File: src/rtl/led_zone_pkg.sv
// rtl/led_zone_pkg.sv - shared zone geometry and reader FSM encoding
package led_zone_pkg;
   localparam int ZONE_COLS = 24;
   localparam int ZONE_ROWS = 15;
   localparam int ZONE_CNT  = ZONE_COLS * ZONE_ROWS;
   localparam int GRAY_W    = 8;
   localparam int ZONE_AW   = 9;

   typedef enum logic [1:0] {
      ST_IDLE  = 2'd0,
      ST_RUN   = 2'd1,
      ST_DRAIN = 2'd2
   } zone_state_e;
endpackage

File: src/rtl/zone_skid_fifo.sv
// rtl/zone_skid_fifo.sv - 2-deep skid FIFO holding {gray, zone, last} in front of the serializer
module zone_skid_fifo
   import led_zone_pkg::*;
#(
   parameter int W = GRAY_W + ZONE_AW + 1
) (
   input  logic         clk_x1,
   input  logic         rst_n,
   input  logic         i_push,
   input  logic [W-1:0] i_data,
   input  logic         i_pop,
   output logic [W-1:0] o_data,
   output logic [1:0]   o_count,
   output logic         o_full,
   output logic         o_empty
);
   logic [W-1:0] r_mem [2];
   logic         r_wr_ptr;
   logic         r_rd_ptr;
   logic [1:0]   r_count;
   logic         w_push_ok;
   logic         w_pop_ok;

   assign o_full    = (r_count == 2'd2);
   assign o_empty   = (r_count == 2'd0);
   assign o_count   = r_count;
   assign o_data    = r_mem[r_rd_ptr];
   // a push into a full FIFO is only legal when the head leaves in the same cycle
   assign w_push_ok = i_push && (!o_full || i_pop);
   assign w_pop_ok  = i_pop && !o_empty;

   // storage, pointers and occupancy
   always_ff @(posedge clk_x1 or negedge rst_n) begin
      if (!rst_n) begin
         r_mem[0] <= '0;
         r_mem[1] <= '0;
         r_wr_ptr <= 1'b0;
         r_rd_ptr <= 1'b0;
         r_count  <= 2'd0;
      end else begin
         if (w_push_ok) begin
            r_mem[r_wr_ptr] <= i_data;
            r_wr_ptr        <= ~r_wr_ptr;
         end
         if (w_pop_ok) begin
            r_rd_ptr <= ~r_rd_ptr;
         end
         r_count <= r_count + 2'(w_push_ok) - 2'(w_pop_ok);
      end
   end
endmodule

File: src/rtl/zone_buffer_reader.sv
// rtl/zone_buffer_reader.sv - serpentine zone walker streaming gray bytes to the LED serializer; GLOBAL_DIM_EN adds global dimming
module zone_buffer_reader
   import led_zone_pkg::*;
#(
   parameter int COLS = ZONE_COLS,
   parameter int ROWS = ZONE_ROWS,
   parameter int DW   = GRAY_W,
   parameter int AW   = ZONE_AW
) (
   input  logic          clk_x1,
   input  logic          rst_n,
   input  logic          frame_start,
   output logic          rd_buf_en,
   output logic [AW-1:0] array_map,
   input  logic [DW-1:0] gray_data,
   input  logic [7:0]    dim_level,
   output logic          o_valid,
   input  logic          o_ready,
   output logic [DW-1:0] o_gray,
   output logic [AW-1:0] o_zone,
   output logic          o_last,
   output logic          busy,
   output logic          frame_done,
   output logic          overrun
);
   localparam int CW = $clog2(COLS);
   localparam int RW = $clog2(ROWS);
   localparam int FW = DW + AW + 1;

   zone_state_e   r_state;
   zone_state_e   w_next;
   logic [CW-1:0] r_col;
   logic [RW-1:0] r_row;
   logic [AW-1:0] r_row_base;
   logic          r_inflight;
   logic [AW-1:0] r_zone_d;
   logic          r_last_d;
   logic          r_frame_done;
   logic          r_overrun;
   logic          w_issue;
   logic          w_start;
   logic          w_pop;
   logic          w_col_end;
   logic          w_row_end;
   logic          w_room;
   logic [1:0]    w_count;
   logic          w_empty;
   logic          w_unused_full;
   logic [DW-1:0] w_gray_in;
   logic [FW-1:0] w_fifo_out;

`ifdef GLOBAL_DIM_EN
   logic [15:0]   w_prod;
   assign w_prod    = 16'(gray_data) * (16'(dim_level) + 16'd1);
   assign w_gray_in = DW'(w_prod >> 8);
`else
   logic          w_unused_dim;
   assign w_unused_dim = ^dim_level;
   assign w_gray_in    = gray_data;
`endif

   assign w_col_end = (r_col == CW'(COLS - 1));
   assign w_row_end = (r_row == RW'(ROWS - 1));
   assign w_pop     = !w_empty && o_ready;
   // occupancy after this cycle's pop plus the byte still returning must leave room for one more
   assign w_room    = (2'(w_count - 2'(w_pop)) + 2'(r_inflight)) < 2'd2;
   // odd rows run right-to-left so the LED chain snakes through the panel
   assign array_map = r_row[0] ? (r_row_base + AW'(COLS - 1) - AW'(r_col))
                               : (r_row_base + AW'(r_col));
   assign rd_buf_en  = w_issue;
   assign o_valid    = !w_empty;
   assign busy       = (r_state != ST_IDLE);
   assign frame_done = r_frame_done;
   assign overrun    = r_overrun;
   assign {o_gray, o_zone, o_last} = w_fifo_out;

   // state register
   always_ff @(posedge clk_x1 or negedge rst_n) begin
      if (!rst_n) r_state <= ST_IDLE;
      else        r_state <= w_next;
   end

   // next state and read issue
   always_comb begin
      w_next  = r_state;
      w_start = 1'b0;
      w_issue = 1'b0;
      case (r_state)
         ST_IDLE: begin
            if (frame_start) begin
               w_next  = ST_RUN;
               w_start = 1'b1;
            end
         end
         ST_RUN: begin
            w_issue = w_room;
            if (w_room && w_col_end && w_row_end) w_next = ST_DRAIN;
         end
         ST_DRAIN: begin
            if (w_pop && o_last) w_next = ST_IDLE;
         end
         default: w_next = ST_IDLE;
      endcase
   end

   // row/column walker; row_base accumulates COLS instead of multiplying
   always_ff @(posedge clk_x1 or negedge rst_n) begin
      if (!rst_n) begin
         r_col      <= '0;
         r_row      <= '0;
         r_row_base <= '0;
      end else if (w_start) begin
         r_col      <= '0;
         r_row      <= '0;
         r_row_base <= '0;
      end else if (w_issue) begin
         if (w_col_end) begin
            r_col      <= '0;
            r_row      <= r_row + RW'(1);
            r_row_base <= r_row_base + AW'(COLS);
         end else begin
            r_col <= r_col + CW'(1);
         end
      end
   end

   // tag the returning read with its address and end-of-frame marker
   always_ff @(posedge clk_x1 or negedge rst_n) begin
      if (!rst_n) begin
         r_inflight <= 1'b0;
         r_zone_d   <= '0;
         r_last_d   <= 1'b0;
      end else begin
         r_inflight <= w_issue;
         r_zone_d   <= array_map;
         r_last_d   <= w_issue && w_col_end && w_row_end;
      end
   end

   // frame_done and overrun status pulses
   always_ff @(posedge clk_x1 or negedge rst_n) begin
      if (!rst_n) begin
         r_frame_done <= 1'b0;
         r_overrun    <= 1'b0;
      end else begin
         r_frame_done <= (r_state == ST_DRAIN) && w_pop && o_last;
         r_overrun    <= frame_start && (r_state != ST_IDLE);
      end
   end

   zone_skid_fifo #(.W(FW)) u_fifo (
      .clk_x1  (clk_x1),
      .rst_n   (rst_n),
      .i_push  (r_inflight),
      .i_data  ({w_gray_in, r_zone_d, r_last_d}),
      .i_pop   (w_pop),
      .o_data  (w_fifo_out),
      .o_count (w_count),
      .o_full  (w_unused_full),
      .o_empty (w_empty)
   );
endmodule

File: config.mk
export PLATFORM = asap7
export DESIGN_NAME = zone_buffer_reader
export DESIGN_NICKNAME = d
export VERILOG_FILES = /design/src/rtl/led_zone_pkg.sv /design/src/rtl/zone_skid_fifo.sv /design/src/rtl/zone_buffer_reader.sv
export SDC_FILE = /design/constraint.sdc
export NUM_CORES = 1
export LEC_CHECK = 0
export ABC_AREA = 1
export BUFFER_PORTS_ARGS = -buffer_cell BUFx4_ASAP7_75t_R
export CAP_MARGIN = 10
export CELL_PAD_IN_SITES_DETAIL_PLACEMENT = 2
export CELL_PAD_IN_SITES_GLOBAL_PLACEMENT = 2
export CORE_MARGIN = 1
export CORE_UTILIZATION = 36
export CORNER = WC
export CTS_CLUSTER_DIAMETER = 20
export DETAILED_ROUTE_END_ITERATION = 10
export GPL_TIMING_DRIVEN = 0
export MAX_ROUTING_LAYER = M5
export PLACE_DENSITY = 0.73
export SLEW_MARGIN = 20
export SYNTH_ARGS = -nofsm -noshare
export SYNTH_HDL_FRONTEND = slang
export SYNTH_SLANG_ARGS = --single-unit
File: constraint.sdc
# times in ps, capacitances in fF
create_clock -name clk_x1 -period 410 [get_ports clk_x1]
set_clock_uncertainty 5 [all_clocks]
set_input_delay 20.5 -clock clk_x1 [delete_from_list [all_inputs] [get_ports clk_x1]]
set_output_delay 20.5 -clock clk_x1 [all_outputs]
set_load 1 [all_outputs]
File: asap7_excerpts/config.mk
# From asap7/config.mk (excerpt)
# A value set with ?= is a default, which the design's own settings replace.
export DONT_USE_CELLS          = *x1p*_ASAP7* *xp*_ASAP7*
export DONT_USE_CELLS          += SDF* ICG*
export IO_PLACER_H             ?= M4
export IO_PLACER_V             ?= M5
export PLACE_DENSITY ?= 0.60
export MIN_ROUTING_LAYER       ?= M2
export MIN_CLK_ROUTING_LAYER   ?= M4
export MAX_ROUTING_LAYER       ?= M7
File: asap7_excerpts/tech.lef
# From asap7/lef/asap7_tech_1x_201209.lef (excerpt)
LAYER M2
  TYPE ROUTING ;
  DIRECTION HORIZONTAL ;
  WIDTH 0.018 ;
  PITCH 0.045 0.036 ;
END M2
LAYER M3
  TYPE ROUTING ;
  DIRECTION VERTICAL ;
  PITCH 0.036 ;
  WIDTH 0.018 ;
END M3
LAYER M4
  TYPE ROUTING ;
  DIRECTION HORIZONTAL ;
  PITCH 0.048 ;
  WIDTH 0.024 ;
END M4
LAYER M5
  TYPE ROUTING ;
  DIRECTION VERTICAL ;
  PITCH 0.048 ;
  WIDTH 0.024 ;
END M5
LAYER M6
  TYPE ROUTING ;
  DIRECTION HORIZONTAL ;
  PITCH 0.064 ;
  WIDTH 0.032 ;
END M6
LAYER M7
  TYPE ROUTING ;
  DIRECTION VERTICAL ;
  PITCH 0.064 ;
  WIDTH 0.032 ;
  TYPE ROUTING ;
  DIRECTION VERTICAL ;
END M7
# From asap7/lef/asap7sc7p5t_28_R_1x_220121a.lef (excerpt)
SITE asap7sc7p5t
  CLASS CORE ;
  SIZE 0.054 BY 0.270 ;
END asap7sc7p5t
File: asap7_excerpts/setRC.tcl
# From asap7/setRC.tcl (excerpt)
# Resistance in kohm and capacitance in fF, per um of wire. Final timing uses extracted values instead.
set_layer_rc -layer M2 -resistance 4.62311E-02 -capacitance 1.84542E-01
set_layer_rc -layer M3 -resistance 3.63251E-02 -capacitance 1.53955E-01
set_layer_rc -layer M4 -resistance 2.03083E-02 -capacitance 1.89434E-01
set_layer_rc -layer M5 -resistance 1.93005E-02 -capacitance 1.71593E-01
set_layer_rc -layer M6 -resistance 1.18619E-02 -capacitance 1.76146E-01
set_layer_rc -layer M7 -resistance 1.25311E-02 -capacitance 1.47030E-01
set_wire_rc -signal -resistance 3.23151E-02 -capacitance 1.73323E-01
set_wire_rc -clock -resistance 5.13971E-02 -capacitance 1.44549E-01
File: asap7_excerpts/cells.lib
/* An excerpt, not the whole library; the values are those that the flow read. Cells: for some kinds
   of gate, the type with the most total area after synthesis (run 1). Some cells of the worst setup
   path after synthesis (run 1) are included. Delay tables are given for some arcs of that path. The
   other tables are samples, cut to their first index points. All files have the units and
   conditions of the first. Other cells, attributes and tables are omitted. */
/* asap7/lib/NLDM/asap7sc7p5t_AO_RVT_SS_nldm_211120.lib.gz */
library (asap7sc7p5t_AO_RVT_SS_nldm_211120) {
  delay_model : table_lookup;
  capacitive_load_unit (1,ff);
  leakage_power_unit : "1pW";
  time_unit : "1ps";
  voltage_unit : "1V";
  nom_temperature : 100;
  nom_voltage : 0.63;
  operating_conditions (PVT_0P63V_100C) {
    process : 1;
    temperature : 100;
    voltage : 0.63;
  }
  cell (AO21x1_ASAP7_75t_R) {
    area : 0.08748;
    leakage_power () {
      value : 1595.57;
    }
    pin (Y) {
      direction : output;
      function : "(A1 * A2) + (B)";
    }
    pin (A1) {
      direction : input;
      capacitance : 0.514506;
      rise_capacitance : 0.514506;
      fall_capacitance : 0.50706;
    }
    pin (A2) {
      direction : input;
      capacitance : 0.528252;
      rise_capacitance : 0.528014;
      fall_capacitance : 0.528252;
    }
    pin (B) {
      direction : input;
      capacitance : 0.529141;
      rise_capacitance : 0.525341;
      fall_capacitance : 0.529141;
    }
  }
}
/* asap7/lib/NLDM/asap7sc7p5t_OA_RVT_SS_nldm_211120.lib.gz */
library (asap7sc7p5t_OA_RVT_SS_nldm_211120) {
  cell (OAI21x1_ASAP7_75t_R) {
    area : 0.11664;
    leakage_power () {
      value : 1909.21;
    }
    pin (Y) {
      direction : output;
      function : "(!A1 * !A2) + (!B)";
    }
    pin (A1) {
      direction : input;
      capacitance : 1.02824;
      rise_capacitance : 1.02824;
      fall_capacitance : 1.01848;
    }
    pin (A2) {
      direction : input;
      capacitance : 0.874367;
      rise_capacitance : 0.874367;
      fall_capacitance : 0.872499;
    }
    pin (B) {
      direction : input;
      capacitance : 1.16756;
      rise_capacitance : 1.16664;
      fall_capacitance : 1.16756;
    }
  }
}
/* asap7/lib/NLDM/asap7sc7p5t_SEQ_RVT_SS_nldm_220123.lib */
library (asap7sc7p5t_SEQ_RVT_SS_nldm_220123) {
  power_lut_template (passive_power_template_7x1) {
    variable_1 : input_transition_time;
  }
  cell (DFFASRHQNx1_ASAP7_75t_R) {
    area : 0.37908;
    leakage_power () {
      value : 4004.39;
    }
    pin (QN) {
      direction : output;
      function : "IQN";
    }
    pin (CLK) {
      direction : input;
      capacitance : 0.433982;
      rise_capacitance : 0.433982;
      fall_capacitance : 0.433396;
      internal_power () {
        when : "(!D * !RESETN * !SETN * !QN)";
        rise_power (passive_power_template_7x1) {
          index_1 ("5, 10, 20");
          values ( \
            "0.212268, 0.210696, 0.208206" \
          );
        }
      }
    }
    pin (D) {
      direction : input;
      capacitance : 0.527811;
      rise_capacitance : 0.527811;
      fall_capacitance : 0.521693;
    }
    pin (RESETN) {
      direction : input;
      capacitance : 0.704025;
      rise_capacitance : 0.704025;
      fall_capacitance : 0.701066;
    }
    pin (SETN) {
      direction : input;
      capacitance : 1.02641;
      rise_capacitance : 1.02641;
      fall_capacitance : 1.0259;
    }
    ff (IQN,IQNN) {
      clear : "!SETN";
      clocked_on : "CLK";
      next_state : "!D";
      preset : "!RESETN";
    }
  }
}
/* asap7/lib/NLDM/asap7sc7p5t_SIMPLE_RVT_SS_nldm_211120.lib.gz */
library (asap7sc7p5t_SIMPLE_RVT_SS_nldm_211120) {
  lu_table_template (delay_template_7x7_x1) {
    variable_1 : input_net_transition;
    variable_2 : total_output_net_capacitance;
  }
  power_lut_template (power_template_7x7_x1) {
    variable_1 : input_transition_time;
    variable_2 : total_output_net_capacitance;
  }
  cell (NOR2x1_ASAP7_75t_R) {
    area : 0.08748;
    leakage_power () {
      value : 1352.53;
    }
    pin (Y) {
      direction : output;
      function : "(!A * !B)";
      internal_power () {
        related_pin : "B";
        rise_power (power_template_7x7_x1) {
          index_1 ("5, 10");
          index_2 ("0.72, 1.44");
          values ( \
            "0.179063, 0.181669", \
            "0.174262, 0.177388" \
          );
        }
      }
    }
    pin (A) {
      direction : input;
      capacitance : 0.940205;
      rise_capacitance : 0.913092;
      fall_capacitance : 0.940205;
    }
    pin (B) {
      direction : input;
      capacitance : 0.955654;
      rise_capacitance : 0.955654;
      fall_capacitance : 0.953931;
    }
  }
  cell (NOR2x2_ASAP7_75t_R) {
    area : 0.1458;
    pin (Y) {
      direction : output;
      function : "(!A * !B)";
      timing () {
        related_pin : "B";
        timing_sense : negative_unate;
        timing_type : combinational;
        cell_fall (delay_template_7x7_x1) {
          index_1 ("5, 10, 20, 40, 80, 160, 320");
          index_2 ("1.44, 2.88, 5.76, 11.52, 23.04, 46.08, 92.16");
          values ( \
            "10.3059, 13.9895, 21.1008, 35.1225, 63.0514, 118.84, 230.519", \
            "12.0117, 15.7406, 22.9417, 36.9486, 64.8714, 120.69, 232.24", \
            "15.6109, 19.4243, 26.5561, 40.7421, 68.6444, 124.404, 235.833", \
            "20.764, 25.9905, 34.0992, 48.1849, 76.2921, 132.044, 243.336", \
            "28.0662, 35.3628, 46.5631, 63.4651, 91.5749, 147.092, 258.34", \
            "38.5984, 48.7032, 64.3616, 87.7314, 122.444, 178.716, 288.761", \
            "54.1154, 67.5355, 89.3344, 121.215, 169.709, 239.811, 352.845" \
          );
        }
      }
    }
    pin (A) {
      direction : input;
      capacitance : 1.81013;
      rise_capacitance : 1.75854;
      fall_capacitance : 1.81013;
    }
    pin (B) {
      direction : input;
      capacitance : 1.92722;
      rise_capacitance : 1.92722;
      fall_capacitance : 1.9247;
    }
  }
  cell (OR2x6_ASAP7_75t_R) {
    area : 0.17496;
    pin (Y) {
      direction : output;
      function : "(A) + (B)";
      timing () {
        related_pin : "A";
        timing_sense : positive_unate;
        timing_type : combinational;
        cell_fall (delay_template_7x7_x1) {
          index_1 ("5, 10, 20, 40, 80, 160, 320");
          index_2 ("2.88, 5.76, 11.52, 23.04, 46.08, 92.16, 184.32");
          values ( \
            "38.3794, 42.7398, 49.6481, 61.036, 81.1322, 119.185, 194.325", \
            "39.8411, 44.1474, 51.0431, 62.4439, 82.6407, 120.699, 195.855", \
            "42.5319, 46.8819, 53.8194, 65.2221, 85.3365, 123.419, 198.545", \
            "48.7803, 53.1209, 60.045, 71.4662, 91.5518, 129.663, 204.792", \
            "60.0085, 64.4594, 71.4494, 82.8935, 102.9, 140.831, 215.848", \
            "75.0837, 79.8018, 87.0867, 99.0107, 119.611, 157.765, 232.866", \
            "94.2185, 99.4223, 107.444, 119.895, 140.779, 179.18, 254.439" \
          );
        }
      }
    }
    pin (A) {
      direction : input;
      capacitance : 0.949366;
      rise_capacitance : 0.949366;
      fall_capacitance : 0.948624;
    }
    pin (B) {
      direction : input;
      capacitance : 0.935059;
      rise_capacitance : 0.919841;
      fall_capacitance : 0.935059;
    }
  }
  cell (XOR2x2_ASAP7_75t_R) {
    area : 0.16038;
    leakage_power () {
      value : 3291.53;
    }
    pin (Y) {
      direction : output;
      function : "(A * !B) + (!A * B)";
    }
    pin (A) {
      direction : input;
      capacitance : 0.847255;
      rise_capacitance : 0.783507;
      fall_capacitance : 0.847255;
    }
    pin (B) {
      direction : input;
      capacitance : 0.901156;
      rise_capacitance : 0.901156;
      fall_capacitance : 0.893152;
    }
  }
}
Word-level counts from Yosys, hierarchy flattened
Index checks and enable logic that the tools add are counted.
{"block": "word_totals", "out_inout_bits": 32, "ff_bits": 73, "memories": 0, "wordCells": 85, "mem_bits_ro": 0, "inputBits": 20, "latchBits": 0, "ram_bits": 0}
{"block": "op_classes", "magnitude_cmp": 4, "div_mod_pow": 0, "n_mul": 0, "n_eq_ne": 8, "reduce_logical": 22, "shift": 0, "muxes": 23, "n_addsub": 10, "n_bitwise": 4}
{"cell": "two-way mux 18 bit", "count": 4}
{"cell": "bitwise mux 36 bit", "count": 1}
{"cell": "two-way mux 9 bit", "count": 4}
{"cell": "adder 9 x 5 -> 9 bit, second input constant", "count": 2}
{"cell": "demux 18 bit (select 1 bit)", "count": 1}
{"cell": "two-way mux 5 bit", "count": 3}
{"cell": "logical AND 1 bit", "count": 12}
{"cell": "two-way mux 4 bit", "count": 3}
{"cell": "adder 9 x 5 -> 9 bit", "count": 1}
{"cell": "subtractor 9 x 5 -> 9 bit", "count": 1}
{"cell": "two-way mux 2 bit", "count": 3}
{"cell": "inequality test 2 bit, second input constant", "count": 3}
{"cell": "case mux 2 bit (3 select lines)", "count": 1}
{"cell": "nonzero test 2 bit", "count": 3}
{"cell": "adder 5 x 1 -> 5 bit, second input constant", "count": 1}
{"cell": "equality test 5 bit, second input constant", "count": 1}
{"cell": "adder 2 x 1 -> 2 bit", "count": 2}
{"cell": "adder 4 x 1 -> 4 bit, second input constant", "count": 1}
{"cell": "equality test 2 bit, second input constant", "count": 2}
{"cell": "equality test 4 bit, second input constant", "count": 1}
{"cell": "greater-or-equal comparator 2 bit, second input constant", "count": 2}
{"cell": "zero test 2 bit", "count": 2}
{"cell": "inverter 1 -> 2 bit", "count": 2}
{"cell": "subtractor 2 x 1 -> 2 bit", "count": 2}
{"cell": "other kinds (9)", "count": 13}

Depth between registers and ports, before layout
Gate-level depths: netlist (run 1).
{"block": "logic_depth", "word_depth": 10, "depth_mapped": 9, "mapped_depth_nobuf": 8}

By module
Synthesis (run 1) repeated with hierarchy kept, for this count alone.
{"block": "hier_totals", "hier_cells": 450, "area_unflattened_um2": 59.895}
{"module": "zone_buffer_reader", "cells_per_inst": 236, "area_per_inst_um2": 30.385, "seq_area_each_um2": 11.372, "instances": 1}
{"module": "zone_skid_fifo", "cells_per_inst": 214, "area_per_inst_um2": 29.510, "seq_area_each_um2": 15.163, "instances": 1}

Worst setup path before layout (run 1)
No wires, ideal clock.
{"block": "synth_path", "kind": "register -> register", "startpoint": "register r_col[0]", "endpoint": "register r_row_base[5]", "t_arrival_ps": 415.5, "required_time_ps": 368.1, "path_stages_with_launch": 10, "n_path_buf": 1, "setup_slack_ps": -47.4, "period_less_slack_ps": 457.4, "setup_ps": 36.9, "cell_sequence": "DFFASRHQNx1 OR2x6 NOR2x2 NAND2x2 NOR2x2 NOR2x2 AOI21x1 BUFx10 NAND2x2 NAND2x2"}
{"block": "synth_via", "elab_chain_len": 3}
{"item": "from (decl)", "line_no": "zone_buffer_reader.sv:32", "text": "logic [CW-1:0] r_col;"}
{"item": "from (signal assigned)", "line_no": "zone_buffer_reader.sv:122", "text": "r_col <= r_col + CW'(1);"}
{"item": "equality test 5 bit", "line_no": "zone_buffer_reader.sv:62", "text": "assign w_col_end = (r_col == CW'(COLS - 1));"}
{"item": "nonzero test 2 bit (no source line)"}
{"item": "AND reduction 2 bit (no source line)"}
{"item": "to (signal assigned)", "line_no": "zone_buffer_reader.sv:120", "text": "r_row_base <= r_row_base + AW'(COLS);"}
{"item": "to (decl)", "line_no": "zone_buffer_reader.sv:34", "text": "logic [AW-1:0] r_row_base;"}
Every way passes these cells.
A chain may end at the register's enable or synchronous reset.

Final worst setup path (run 1)
{"block": "layout_path", "startpoint": "register r_col[4]", "endpoint": "output array_map[8]"}
{"block": "layout_via", "elab_chain_len": 2, "elab_cells_between_ends": 3, "cone_classes": "add/sub (2); mux (1)"}
{"item": "adder 9 x 5 -> 9 bit / subtractor 9 x 5 -> 9 bit (equally long branches)", "line_no": "zone_buffer_reader.sv:69, zone_buffer_reader.sv:68"}
{"item": "two-way mux 9 bit (*)", "line_no": "zone_buffer_reader.sv:68", "text": "assign array_map = r_row[0] ? (r_row_base + AW'(COLS - 1) - AW'(r_col))"}
{"item": "to (decl)", "line_no": "zone_buffer_reader.sv:14", "text": "output logic [AW-1:0] array_map,"}
Mark *: on every way between the ends. The rest lies on a longest branch, timed or not.

Use of the excerpt's cells after synthesis (run 1)
{"cell": "DFFASRHQNx1", "count": 70, "total_area_um2": 26.536}
{"cell": "NOR2x1", "count": 52, "total_area_um2": 4.549}
{"cell": "AO21x1", "count": 43, "total_area_um2": 3.762}
{"cell": "OAI21x1", "count": 25, "total_area_um2": 2.916}
{"cell": "XOR2x2", "count": 17, "total_area_um2": 2.726}
{"cell": "NOR2x2", "count": 3, "total_area_um2": 0.437}
{"cell": "OR2x6", "count": 1, "total_area_um2": 0.175}
{"cell": "other types (18)", "count": 172, "total_area_um2": 15.674}
{"cell": "total", "count": 383, "total_area_um2": 56.775}

Worst setup path after synthesis (run 1), arc by arc
No wires, ideal clock.
{"block": "synth_path_start", "kind": "register -> register", "launch_clk_at_ps": 0.0}
{"cell": "DFFASRHQNx1", "pins": "CLK -> QN", "edges": "rise -> fall", "input_transition_ps": 0.0, "load_fF": 4.43, "arc_delay_ps": 113.1}
{"cell": "OR2x6", "pins": "A -> Y", "edges": "fall -> fall", "input_transition_ps": 74.6, "load_fF": 3.49, "arc_delay_ps": 59.4}
{"cell": "NOR2x2", "pins": "B -> Y", "edges": "fall -> rise", "input_transition_ps": 20.9, "load_fF": 4.13, "arc_delay_ps": 25.8}
{"cell": "NAND2x2", "pins": "B -> Y", "edges": "rise -> fall", "input_transition_ps": 43.9, "load_fF": 2.43, "arc_delay_ps": 21.9}
{"cell": "NOR2x2", "pins": "B -> Y", "edges": "fall -> rise", "input_transition_ps": 24.2, "load_fF": 6.16, "arc_delay_ps": 33.4}
{"cell": "NOR2x2", "pins": "B -> Y", "edges": "rise -> fall", "input_transition_ps": 58.8, "load_fF": 9.32, "arc_delay_ps": 49.5}
{"cell": "AOI21x1", "pins": "B -> Y", "edges": "fall -> rise", "input_transition_ps": 58.8, "load_fF": 1.12, "arc_delay_ps": 31.4}
{"cell": "BUFx10", "pins": "A -> Y", "edges": "rise -> rise", "input_transition_ps": 39.8, "load_fF": 16.15, "arc_delay_ps": 48.6}
{"cell": "NAND2x2", "pins": "B -> Y", "edges": "rise -> fall", "input_transition_ps": 32.9, "load_fF": 1.91, "arc_delay_ps": 17.9}
{"cell": "NAND2x2", "pins": "B -> Y", "edges": "fall -> rise", "input_transition_ps": 19.3, "load_fF": 0.53, "arc_delay_ps": 14.4}
{"block": "synth_capture", "t_arrival_ps": 415.5, "required_time_ps": 368.1, "setup_slack_ps": -47.4}

==> reports/results.ini, run 1 <==
[power]
p_sw_uw=419
combPwrFrac=0.634
power.density_mw_per_mm2=14200
power.total_mw=1.07
p_sw_frac=0.392
pwr-share-clk=0.093
intPower_uw=649
ir_worst_vdd_uv=2670
p_leak_nw=758
pwr-share-seq=0.273

[critical_path]
max_stage_delay_ps=108
cpLargestDelayFamily=compound AO/OA/AOI/OAI gates
worst_path_most_repeated_cell=OAI21x1
cp-startpoint=r_col[4]
cp.arrival_ps=481
r2r_end=r_zone_d[8]
crit_fanout=3
cp_slowest_cell=DFFASRHQNx1
r2r-start=r_col[4]
r2r_setup_slack_ps=-41
crit_path_start_kind=register
ff2ff_path_depth=9
critical_path.endpoint=array_map[8]
required_ps=385
path_buf_inv=2
endpoint_kind=output port
path_depth=8
worstSetupPathType=reg2out
crit_chain=BUFx3, XOR2x2, OAI21x1, OAI21x1, AOI21x1, AND2x2, OAI21x1, BUFx4f

[clock_tree]
clock-sinks=70
clockRootBuffer=BUFx4
path_clk_slew_ps=33
clk_latency_ps=91
htree_levels=3
cts_tree=built
cts_buffers=9
cts_buffer_depth=2

[logic_synthesis]
synth_warnings=1
synth-seq-cells=70
synth-compound-area-share=0.202
synth_area_per_cell_um2=0.148
synth_xor_xnor_area_share=0.0537
synthAdderAreaFrac=0.00231
synth-simple-area-share=0.220
synth_comb_area_leader=simple AND/OR/NAND/NOR gates
yosys.area.top_type=DFFASRHQNx1
synth_ff_type=DFFASRHQNx1
synthTopCellsByCount=DFFASRHQNx1, NOR2x1, AO21x1
ys_seq_area_frac=0.467
synth_cell_types=25
synth_area_leaders=DFFASRHQNx1, NOR2x1, AO21x1, AOI21x1, OAI21x1
syn_area_um2=56.8
synth_most_common_cell=DFFASRHQNx1
synth_top_area_frac=0.467
async_flop_share=1.00
netlist_instances=383

[grt]
grt-ovfl-total=0
grt_pass1_vias=4000
track_usage=0.0972
grt_pass1_wl_um=2000
grt_max_degree=29

[die]
initial_core_util=0.365
ios=52
die_w_um=14.6
fp.dieH_um=14.6
die_area_um2=212
rows=46
core-area_um2=156

[outcome]
violations=setup timing
status=finished with violations

[cells_and_area]
layout.nets=590
fill_cells=1034
diodes=0
multi_input_area_um2=27.5
final_area_um2=75.1
area_growth_syn_to_layout_pct=32.3
drive_above_1_share=0.389
regArea_um2=26.5

[sta]
fin_hold_ws_ps=14.6
worst_slack_ps=-96.9
max_freq_mhz=1970
worst_pin_slew_ps=102
finalHoldViolCount=0
max_slew_margin=0.682
finalSetupTns_ps=-467
rsz0062_at_grt=true
period_minus_slack_ps=507
period_share=1.24
maxSlewViolCount=0
setup_viol=10

[min_path]
min_path_type=in2reg
hp-start=frame_start

[placed_design]
placement.io_buffers=43
gp_congestion=0.581
pre_cts_slack_ps=-77.7
dpl_cell_area_um2=67.5
hpwlAfterDp_um=834

[detailed_routing]
ant_nets=0
drc=0
avgRoutedWirePerCell_um=1.83
drtIter0Drc=56
routed_wl_um=1220
vias_per_cell=5.84
vias=3886
dr.pass1.iters=3

[flow_run]
maxCapViolCount=0

## final cells by class
| cell class | count | area share |
|---|---|---|
| Clock inverter | 1 | 0.000971 |
| Clock buffer | 13 | 0.0188 |
| Timing Repair Buffer | 107 | 0.135 |
| Tie cell | 70 | 0.0408 |
| Multi-Input combinational cell | 255 | 0.367 |
| Sequential cell | 70 | 0.353 |
| Inverter | 43 | 0.0278 |
| Buffer | 14 | 0.0210 |
| Tap cell | 92 | 0.0357 |
## per-stage QoR
stage	utilization	instances
final	0.483	665
after global routing	0.483	665
after CTS	0.476	659
after detailed placement	0.434	589
after global placement	0.430	587
after floorplan	-	452
## worst min path at each step
stage	endpoint	slack, ps	depth (start not counted)
finish	overrun	15	4
global route	overrun	7	4
CTS	u_fifo.r_rd_ptr	10	4
global placement	overrun	64	2
detailed placement	u_fifo.r_mem[13]	34	1
floorplan	frame_done	-13	0
## logic make-up after synthesis
logic type | count (synthesis)
simple gates | 125
other cells | 1
buf+inv | 57
flops | 70
compound gates | 110
xor+xnor | 19
fa+ha+maj | 1
## metal layers
metal,wire [um],vias up,global-route usage
M7,0,-,-
M6,0,0,-
M5,29,0,0.0188
M4,46,34,0.0207
M3,650,95,0.162
M2,494,2233,0.159
M1,-,1524,-
## tightest hold or removal path, stage by stage
cell and delay (ps):
BUFx2 23, BUFx4 38, BUFx2 28, AND2x2 28
## timing repair
| action | 4_1_cts | 5_1_grt |
|---|---|---|
| gates resized for setup | 33 | 19 |
| setup endpoints to repair | 74 | 62 |
| gates cloned | 0 | 1 |
| hold endpoints to repair | 88 | 0 |
| hold buffers | 23 | 0 |
| pin swaps | 16 | 18 |
| setup buffers | 33 | 5 |
## cells in the final DEF, fill, tap and decap left out, types with 2 or more instances in the layout
master	count
BUFx8	2
BUFx2	51
BUFx4f	4
AND4x1	2
TIEHIx1	70
NOR2x2	6
INVx1	35
OA21x2	10
INVx2	4
BUFx3	20
NAND3x1	4
NAND2x1	14
DFFASRHQNx1	70
INVx3	3
BUFx6f	7
INVx4	2
XNOR2x2	2
BUFx4	46
AND3x1	7
XOR2x2	17
AOI21x1	31
AO21x1	42
OAI21x1	25
AND2x2	23
BUFx16f	2
NOR2x1	49
NAND2x2	17
## flip-flops by register name (all words and copies together), names as in the netlist
name	cells
r_col	5
u_fifo.o_count	2
frame_done	1
r_row	4
r_last_d	1
r_row_base	6
r_state	2
u_fifo.r_wr_ptr	1
overrun	1
r_zone_d	9
r_inflight	1
u_fifo.r_rd_ptr	1
u_fifo.r_mem	36
## power by group through the flow
| stage | logic [mW] | registers [mW] | clock network (mW) |
|---|---|---|---|
| after floorplan | 0.431 | 0.293 | 0 |
| after global placement | 0.576 | 0.299 | 0 |
| after detailed placement | 0.584 | 0.300 | 0 |
| after CTS | 0.660 | 0.292 | 0.102 |
| after global routing | 0.716 | 0.297 | 0.107 |
| final | 0.678 | 0.292 | 0.0991 |
Note: power is estimated with default switching activity, not from simulation.
==> run 2, diff against run 1 <==
==> constraint.sdc (replaced) <==
# times in ps, capacitances in fF
create_clock -name clk_x1 -period 410 [get_ports clk_x1]
set_clock_uncertainty 5 [all_clocks]
set_input_delay 82 -clock clk_x1 [delete_from_list [all_inputs] [get_ports clk_x1]]
set_output_delay 82 -clock clk_x1 [all_outputs]
set_load 1 [all_outputs]
==> reports/results.ini, run 2 (synthesis gave the netlist of run 1 again) <==
[outcome]
status=finished with violations
violations=setup timing

[clock_tree]
cts_buffers=9  ; unchanged
cts_tree=built
htree_levels=3  ; unchanged
clk_latency_ps=91  ; about the same
clockRootBuffer=BUFx4
path_clk_slew_ps=34  ; about the same
cts_buffer_depth=2  ; unchanged
clock-sinks=70  ; unchanged

[detailed_routing]
drtIter0Drc=65  ; +16%
ant_nets=0  ; unchanged
vias_per_cell=5.93  ; +1.5%
m3_length_um=693  ; +6.6%
vias=3907  ; +0.54%
routed_wl_um=1270  ; +3.7%
drc=0  ; unchanged
wl_m4_um=46  ; unchanged
dr.pass1.iters=3  ; unchanged
avgRoutedWirePerCell_um=1.92  ; +4.6%
wl_m2_um=491  ; -0.61%

[grt]
grt_pass1_wl_um=2000  ; +0.30%
grt-ovfl-total=0  ; unchanged
grt_max_degree=30  ; +3.4%
track_usage=0.0980  ; +0.000761
grt_pass1_vias=4007  ; +0.18%

[sta]
finalHoldViolCount=0  ; unchanged
maxSlewViolCount=0  ; unchanged
finalSetupTns_ps=-2337  ; -1870 ps
period_minus_slack_ps=566  ; +58.9 ps
max_freq_mhz=1770  ; -10%
worst_pin_slew_ps=111  ; +9.53 ps
period_share=1.38  ; +0.144
worst_slack_ps=-156  ; -58.9 ps
max_slew_margin=0.652  ; -0.0298
setup_viol=47  ; +37
rsz0062_at_grt=true

[cells_and_area]
largest_reg_flops=36  ; unchanged
layout.nets=585  ; -0.85%
diodes=0  ; unchanged
mostFrequentLayoutCells=DFFASRHQNx1, TIEHIx1, NOR2x1, AO21x1, INVx1
finalCoreUtilization=0.495  ; +0.0126
fill_cells=1019  ; -1.5%
regMostFlops=u_fifo.r_mem
drive_above_1_share=0.376  ; -0.0135
multi_input_area_um2=28.3  ; +2.9%
top_regs=u_fifo.r_mem (36), r_zone_d (9), r_row_base (6)
regArea_um2=26.5  ; unchanged
area_growth_syn_to_layout_pct=35.7
fin_cells=659  ; -0.90%

[power]
pwr-share-seq=0.257  ; -0.016
power.total_mw=1.16  ; +8.1%
pwr-share-clk=0.087  ; -0.006
power.density_mw_per_mm2=15000  ; +5.3%
p_sw_uw=448  ; +6.8%
combPwrFrac=0.656  ; +0.022
ir_worst_vdd_uv=3110  ; +16%
p_sw_frac=0.388  ; -0.00471
p_leak_nw=811  ; +7.1%
intPower_uw=707  ; +8.9%

[critical_path]
ff2ff_path_depth=11  ; +2
cp.arrival_ps=479  ; -3 ps
endpoint_kind=output port
crit_fanout=3  ; unchanged
worstSetupPathType=reg2out
required_ps=323  ; -61 ps
r2r_setup_slack_ps=-61  ; -21 ps
crit_path_start_kind=register
r2r_end=r_row_base[4]
r2r-start=u_fifo.o_count[0]

[placed_design]
hpwlAfterDp_um=845  ; +1.3%
pre_cts_slack_ps=-101  ; -23.2 ps
placement.io_buffers=43  ; unchanged
gp_congestion=0.598  ; +2.9%
dp_cells=589  ; unchanged

[flow_run]
maxCapViolCount=0  ; unchanged

[die]
rows=46  ; unchanged
ios=52  ; unchanged
initial_core_util=0.365  ; unchanged
die_area_um2=212  ; unchanged
core-area_um2=156  ; unchanged
fp.dieH_um=14.6  ; unchanged
die_w_um=14.6  ; unchanged

[min_path]
min_path_type=in2async

## run 2: changes by cell type in the layout (fill, tap and decap cells not counted), moves of 3 or more
| cell | before | now |
|---|---|---|
| BUFx12f | 1 | 4 |
| BUFx2 | 51 | 35 |
| BUFx3 | 20 | 16 |
| BUFx4f | 4 | 21 |
| AND2x2 | 23 | 6 |
| BUFx6f | 7 | 20 |
| AND2x4 | 0 | 17 |
| BUFx4 | 46 | 27 |
## run 2: worst max path at each step
| stage | start | end | slack, ps |
|---|---|---|---|
| after floorplan | r_col[0] | r_row_base[5] | -43 |
| after global placement | r_col[4] | array_map[7] | -102 |
| after detailed placement | r_col[4] | array_map[7] | -101 |
| after CTS | r_col[4] | array_map[8] | -157 |
| after global routing | r_col[4] | array_map[8] | -181 |
| final | r_col[4] | array_map[8] | -156 |
## run 2: layer usage
metal  GRT usage  part of all wire
M6             -                 0
M4        0.0158             0.036
M7             -                 0
M3         0.168              0.55
M2         0.156              0.39
M5        0.0231             0.026
## run 2: what timing repair did
item / 4_1_cts / 5_1_grt
hold buffers: 1 / 0
pin swaps: 17 / 14
setup buffers: 35 / 20
endpoints found under the setup margin: 79 / 46
cloned: 2 / 0
endpoints found under the hold margin: 5 / 0
gates resized for setup: 102 / 16
## run 2: per-stage QoR
stage                     cell area [um2]  hold slack, ps
final                                77.0            17.3
after global routing                 77.0            15.5
after CTS                            75.0            19.1
after detailed placement             67.4            97.0
after global placement               66.9            95.8
after floorplan                      59.8            48.8
## run 2: critical path, cell delays in order (launching register included)
cell and delay, ps:
DFFASRHQNx1 106, BUFx3 41, XOR2x2 52, OAI21x1 27, OAI21x1 39, AOI21x1 26
AND2x2 37, OAI21x1 26, BUFx4f 33
## run 2: area by class of cell
type	instances	share of cell area
timing repair buffer	102	0.143
multi-input combinational	255	0.368
clock buffer	12	0.0174
inverter	43	0.0273
buffer	14	0.0238
tap	92	0.0348
sequential	70	0.344
clock inverter	1	0.00114
tie	70	0.0397
## run 2: power by group through the flow
stage | clock, mW | sequential, mW | combinational [mW]
2_1_floorplan | 0 | 0.293 | 0.431
3_3_place_gp | 0 | 0.299 | 0.577
3_5_place_dp | 0 | 0.300 | 0.586
4_1_cts | 0.102 | 0.297 | 0.721
5_1_grt | 0.108 | 0.302 | 0.796
6_report | 0.0999 | 0.297 | 0.758
==> run 3, diff against run 2 <==
REMOVE_ABC_BUFFERS = 1   (was unset)
==> reports/results.ini, run 3 (synthesis gave the netlist of run 1 again) <==
[clock_tree]
cts_buffers=9  ; unchanged
clk_latency_ps=91  ; about the same
htree_levels=3  ; unchanged
clock-sinks=70  ; unchanged
cts_tree=built
cts_buffer_depth=2  ; unchanged
clockRootBuffer=BUFx4
path_clk_slew_ps=35  ; about the same

[die]
core-area_um2=156  ; unchanged
rows=46  ; unchanged
die_w_um=14.6  ; unchanged
initial_core_util=0.365  ; unchanged
die_area_um2=212  ; unchanged
fp.dieH_um=14.6  ; unchanged
ios=52  ; unchanged

[sta]
max_slew_margin=0.700  ; +0.0479
period_minus_slack_ps=571  ; +5.59 ps
worst_slack_ps=-161  ; -5.59 ps
finalHoldViolCount=0  ; unchanged
maxSlewViolCount=0  ; unchanged
rsz0062_at_grt=true
period_share=1.39  ; +0.0136
setup_viol=43  ; -8.5%
max_freq_mhz=1750  ; -0.98%
worst_pin_slew_ps=96.0  ; -15.3 ps

[critical_path]
required_ps=323  ; about the same
worstSetupPathType=reg2out
cp-startpoint=r_col[4]
endpoint_kind=output port
r2r-start=r_col[4]
critical_path.endpoint=array_map[8]
crit_path_start_kind=register
r2r_end=r_zone_d[8]
ff2ff_path_depth=9  ; -2
r2r_setup_slack_ps=-41  ; +20 ps
cp.arrival_ps=484  ; +6 ps
crit_fanout=3  ; unchanged

[grt]
grt_max_degree=29  ; -3.3%
grt_pass1_vias=4025  ; +0.45%
track_usage=0.0973  ; -0.000662
grt_pass1_wl_um=2020  ; +0.85%
grt-ovfl-total=0  ; unchanged

[detailed_routing]
dr.pass1.iters=3  ; unchanged
avgRoutedWirePerCell_um=1.93  ; +0.58%
drc=0  ; unchanged
vias=3952  ; +1.2%
routed_wl_um=1280  ; +1.2%
ant_nets=0  ; unchanged
drtIter0Drc=100  ; +54%
vias_per_cell=5.96  ; +0.54%

[cells_and_area]
diodes=0  ; unchanged
area_growth_syn_to_layout_pct=36.4
final_area_um2=77.5  ; +0.55%
top_regs=u_fifo.r_mem (36), r_zone_d (9), r_row_base (6)
layout.nets=586  ; +0.17%
largest_reg_flops=36  ; unchanged
drive_above_1_share=0.387  ; +0.0114
finalCoreUtilization=0.498  ; +0.00272
mostFrequentLayoutCells=DFFASRHQNx1, TIEHIx1, NOR2x1, AO21x1, INVx1
regMostFlops=u_fifo.r_mem

[placed_design]
gp_congestion=0.591  ; -1.1%
hpwlAfterDp_um=837  ; -0.91%
placement.io_buffers=43  ; unchanged
dpl_cell_area_um2=68.1  ; +1.0%

[flow_run]
maxCapViolCount=0  ; unchanged

[power]
p_leak_nw=835  ; +3.0%
power.total_mw=1.17  ; +0.94%
ir_worst_vdd_uv=2640  ; -15%
power.density_mw_per_mm2=15100  ; +0.39%

[min_path]
min_path_type=in2async

[outcome]
violations=setup timing
status=finished with violations

run 3: cell count changes in the layout (fill, tap and decap cells not counted), moves of 3 or more:
cell	delta
INVx3	+3
BUFx12f	+3
AND2x2	+17
BUFx2	-3
BUFx4	-4
BUFx4f	+4
AND2x4	-17
run 3: timing repair:
item                       in CTS  in global routing
setup endpoints to repair      69                 50
resized for setup              83                 28
hold buffers                    1                  0
setup buffers                  38                 24
gates cloned                    1                  0
pin swaps                      18                 27
hold endpoints to repair       19                  0
run 3: layout make-up:
type                       count  area [um2]
clock buffer                  14        1.65
clock inverter                 2       0.146
fill                         980        78.1
inverter                      43        2.10
multi-input combinational    255        27.6
sequential                    70        26.5
tap                           92        2.68
tie                           70        3.06
timing repair buffer         117        13.7
run 3: layer usage:
metal	GRT usage	vias to the layer above	wire length (um)
M1	-	1519	-
M2	0.161	2305	514
M3	0.162	94	696
M4	0.0141	34	38
M5	0.0237	0	31
M6	-	0	0
M7	-	-	0
run 3: per-stage QoR:
stage	worst slack (ps)	instances	hold slack [ps]	TNS [ps]
final	-161	663	17.2	-1959
after global routing	-180	663	12.9	-2766
after CTS	-160	644	14.0	-1920
after detailed placement	-136	590	97.2	-3563
after global placement	-194	573	94.9	-10961
after floorplan	-131	438	48.8	-4330
run 3: worst max-delay path, stage by stage, from the launching register on:
cell	delay, ps
DFFASRHQNx1	109
BUFx3	42
XOR2x2	53
OAI21x1	28
OAI21x1	40
AOI21x1	26
AND2x2	37
OAI21x1	23
BUFx4f	31
run 3: how the worst min path moves through the flow:
| stage | start | endpoint | slack [ps] |
|---|---|---|---|
| after floorplan | rst_n | frame_done | 49 |
| after global placement | r_zone_d[2] | u_fifo.r_mem[3] | 95 |
| after detailed placement | r_zone_d[6] | u_fifo.r_mem[25] | 97 |
| after CTS | rst_n | u_fifo.r_mem[17] | 14 |
| after global routing | rst_n | u_fifo.r_mem[17] | 13 |
| final | rst_n | u_fifo.r_mem[14] | 17 |
run 3: power by group:
group | leakage, nW | switching [mW] | internal, mW
sequential | 156 | 0.0531 | 0.243
combinational | 648 | 0.339 | 0.414
clock | 30.6 | 0.0571 | 0.0585
total | 835 | 0.449 | 0.716
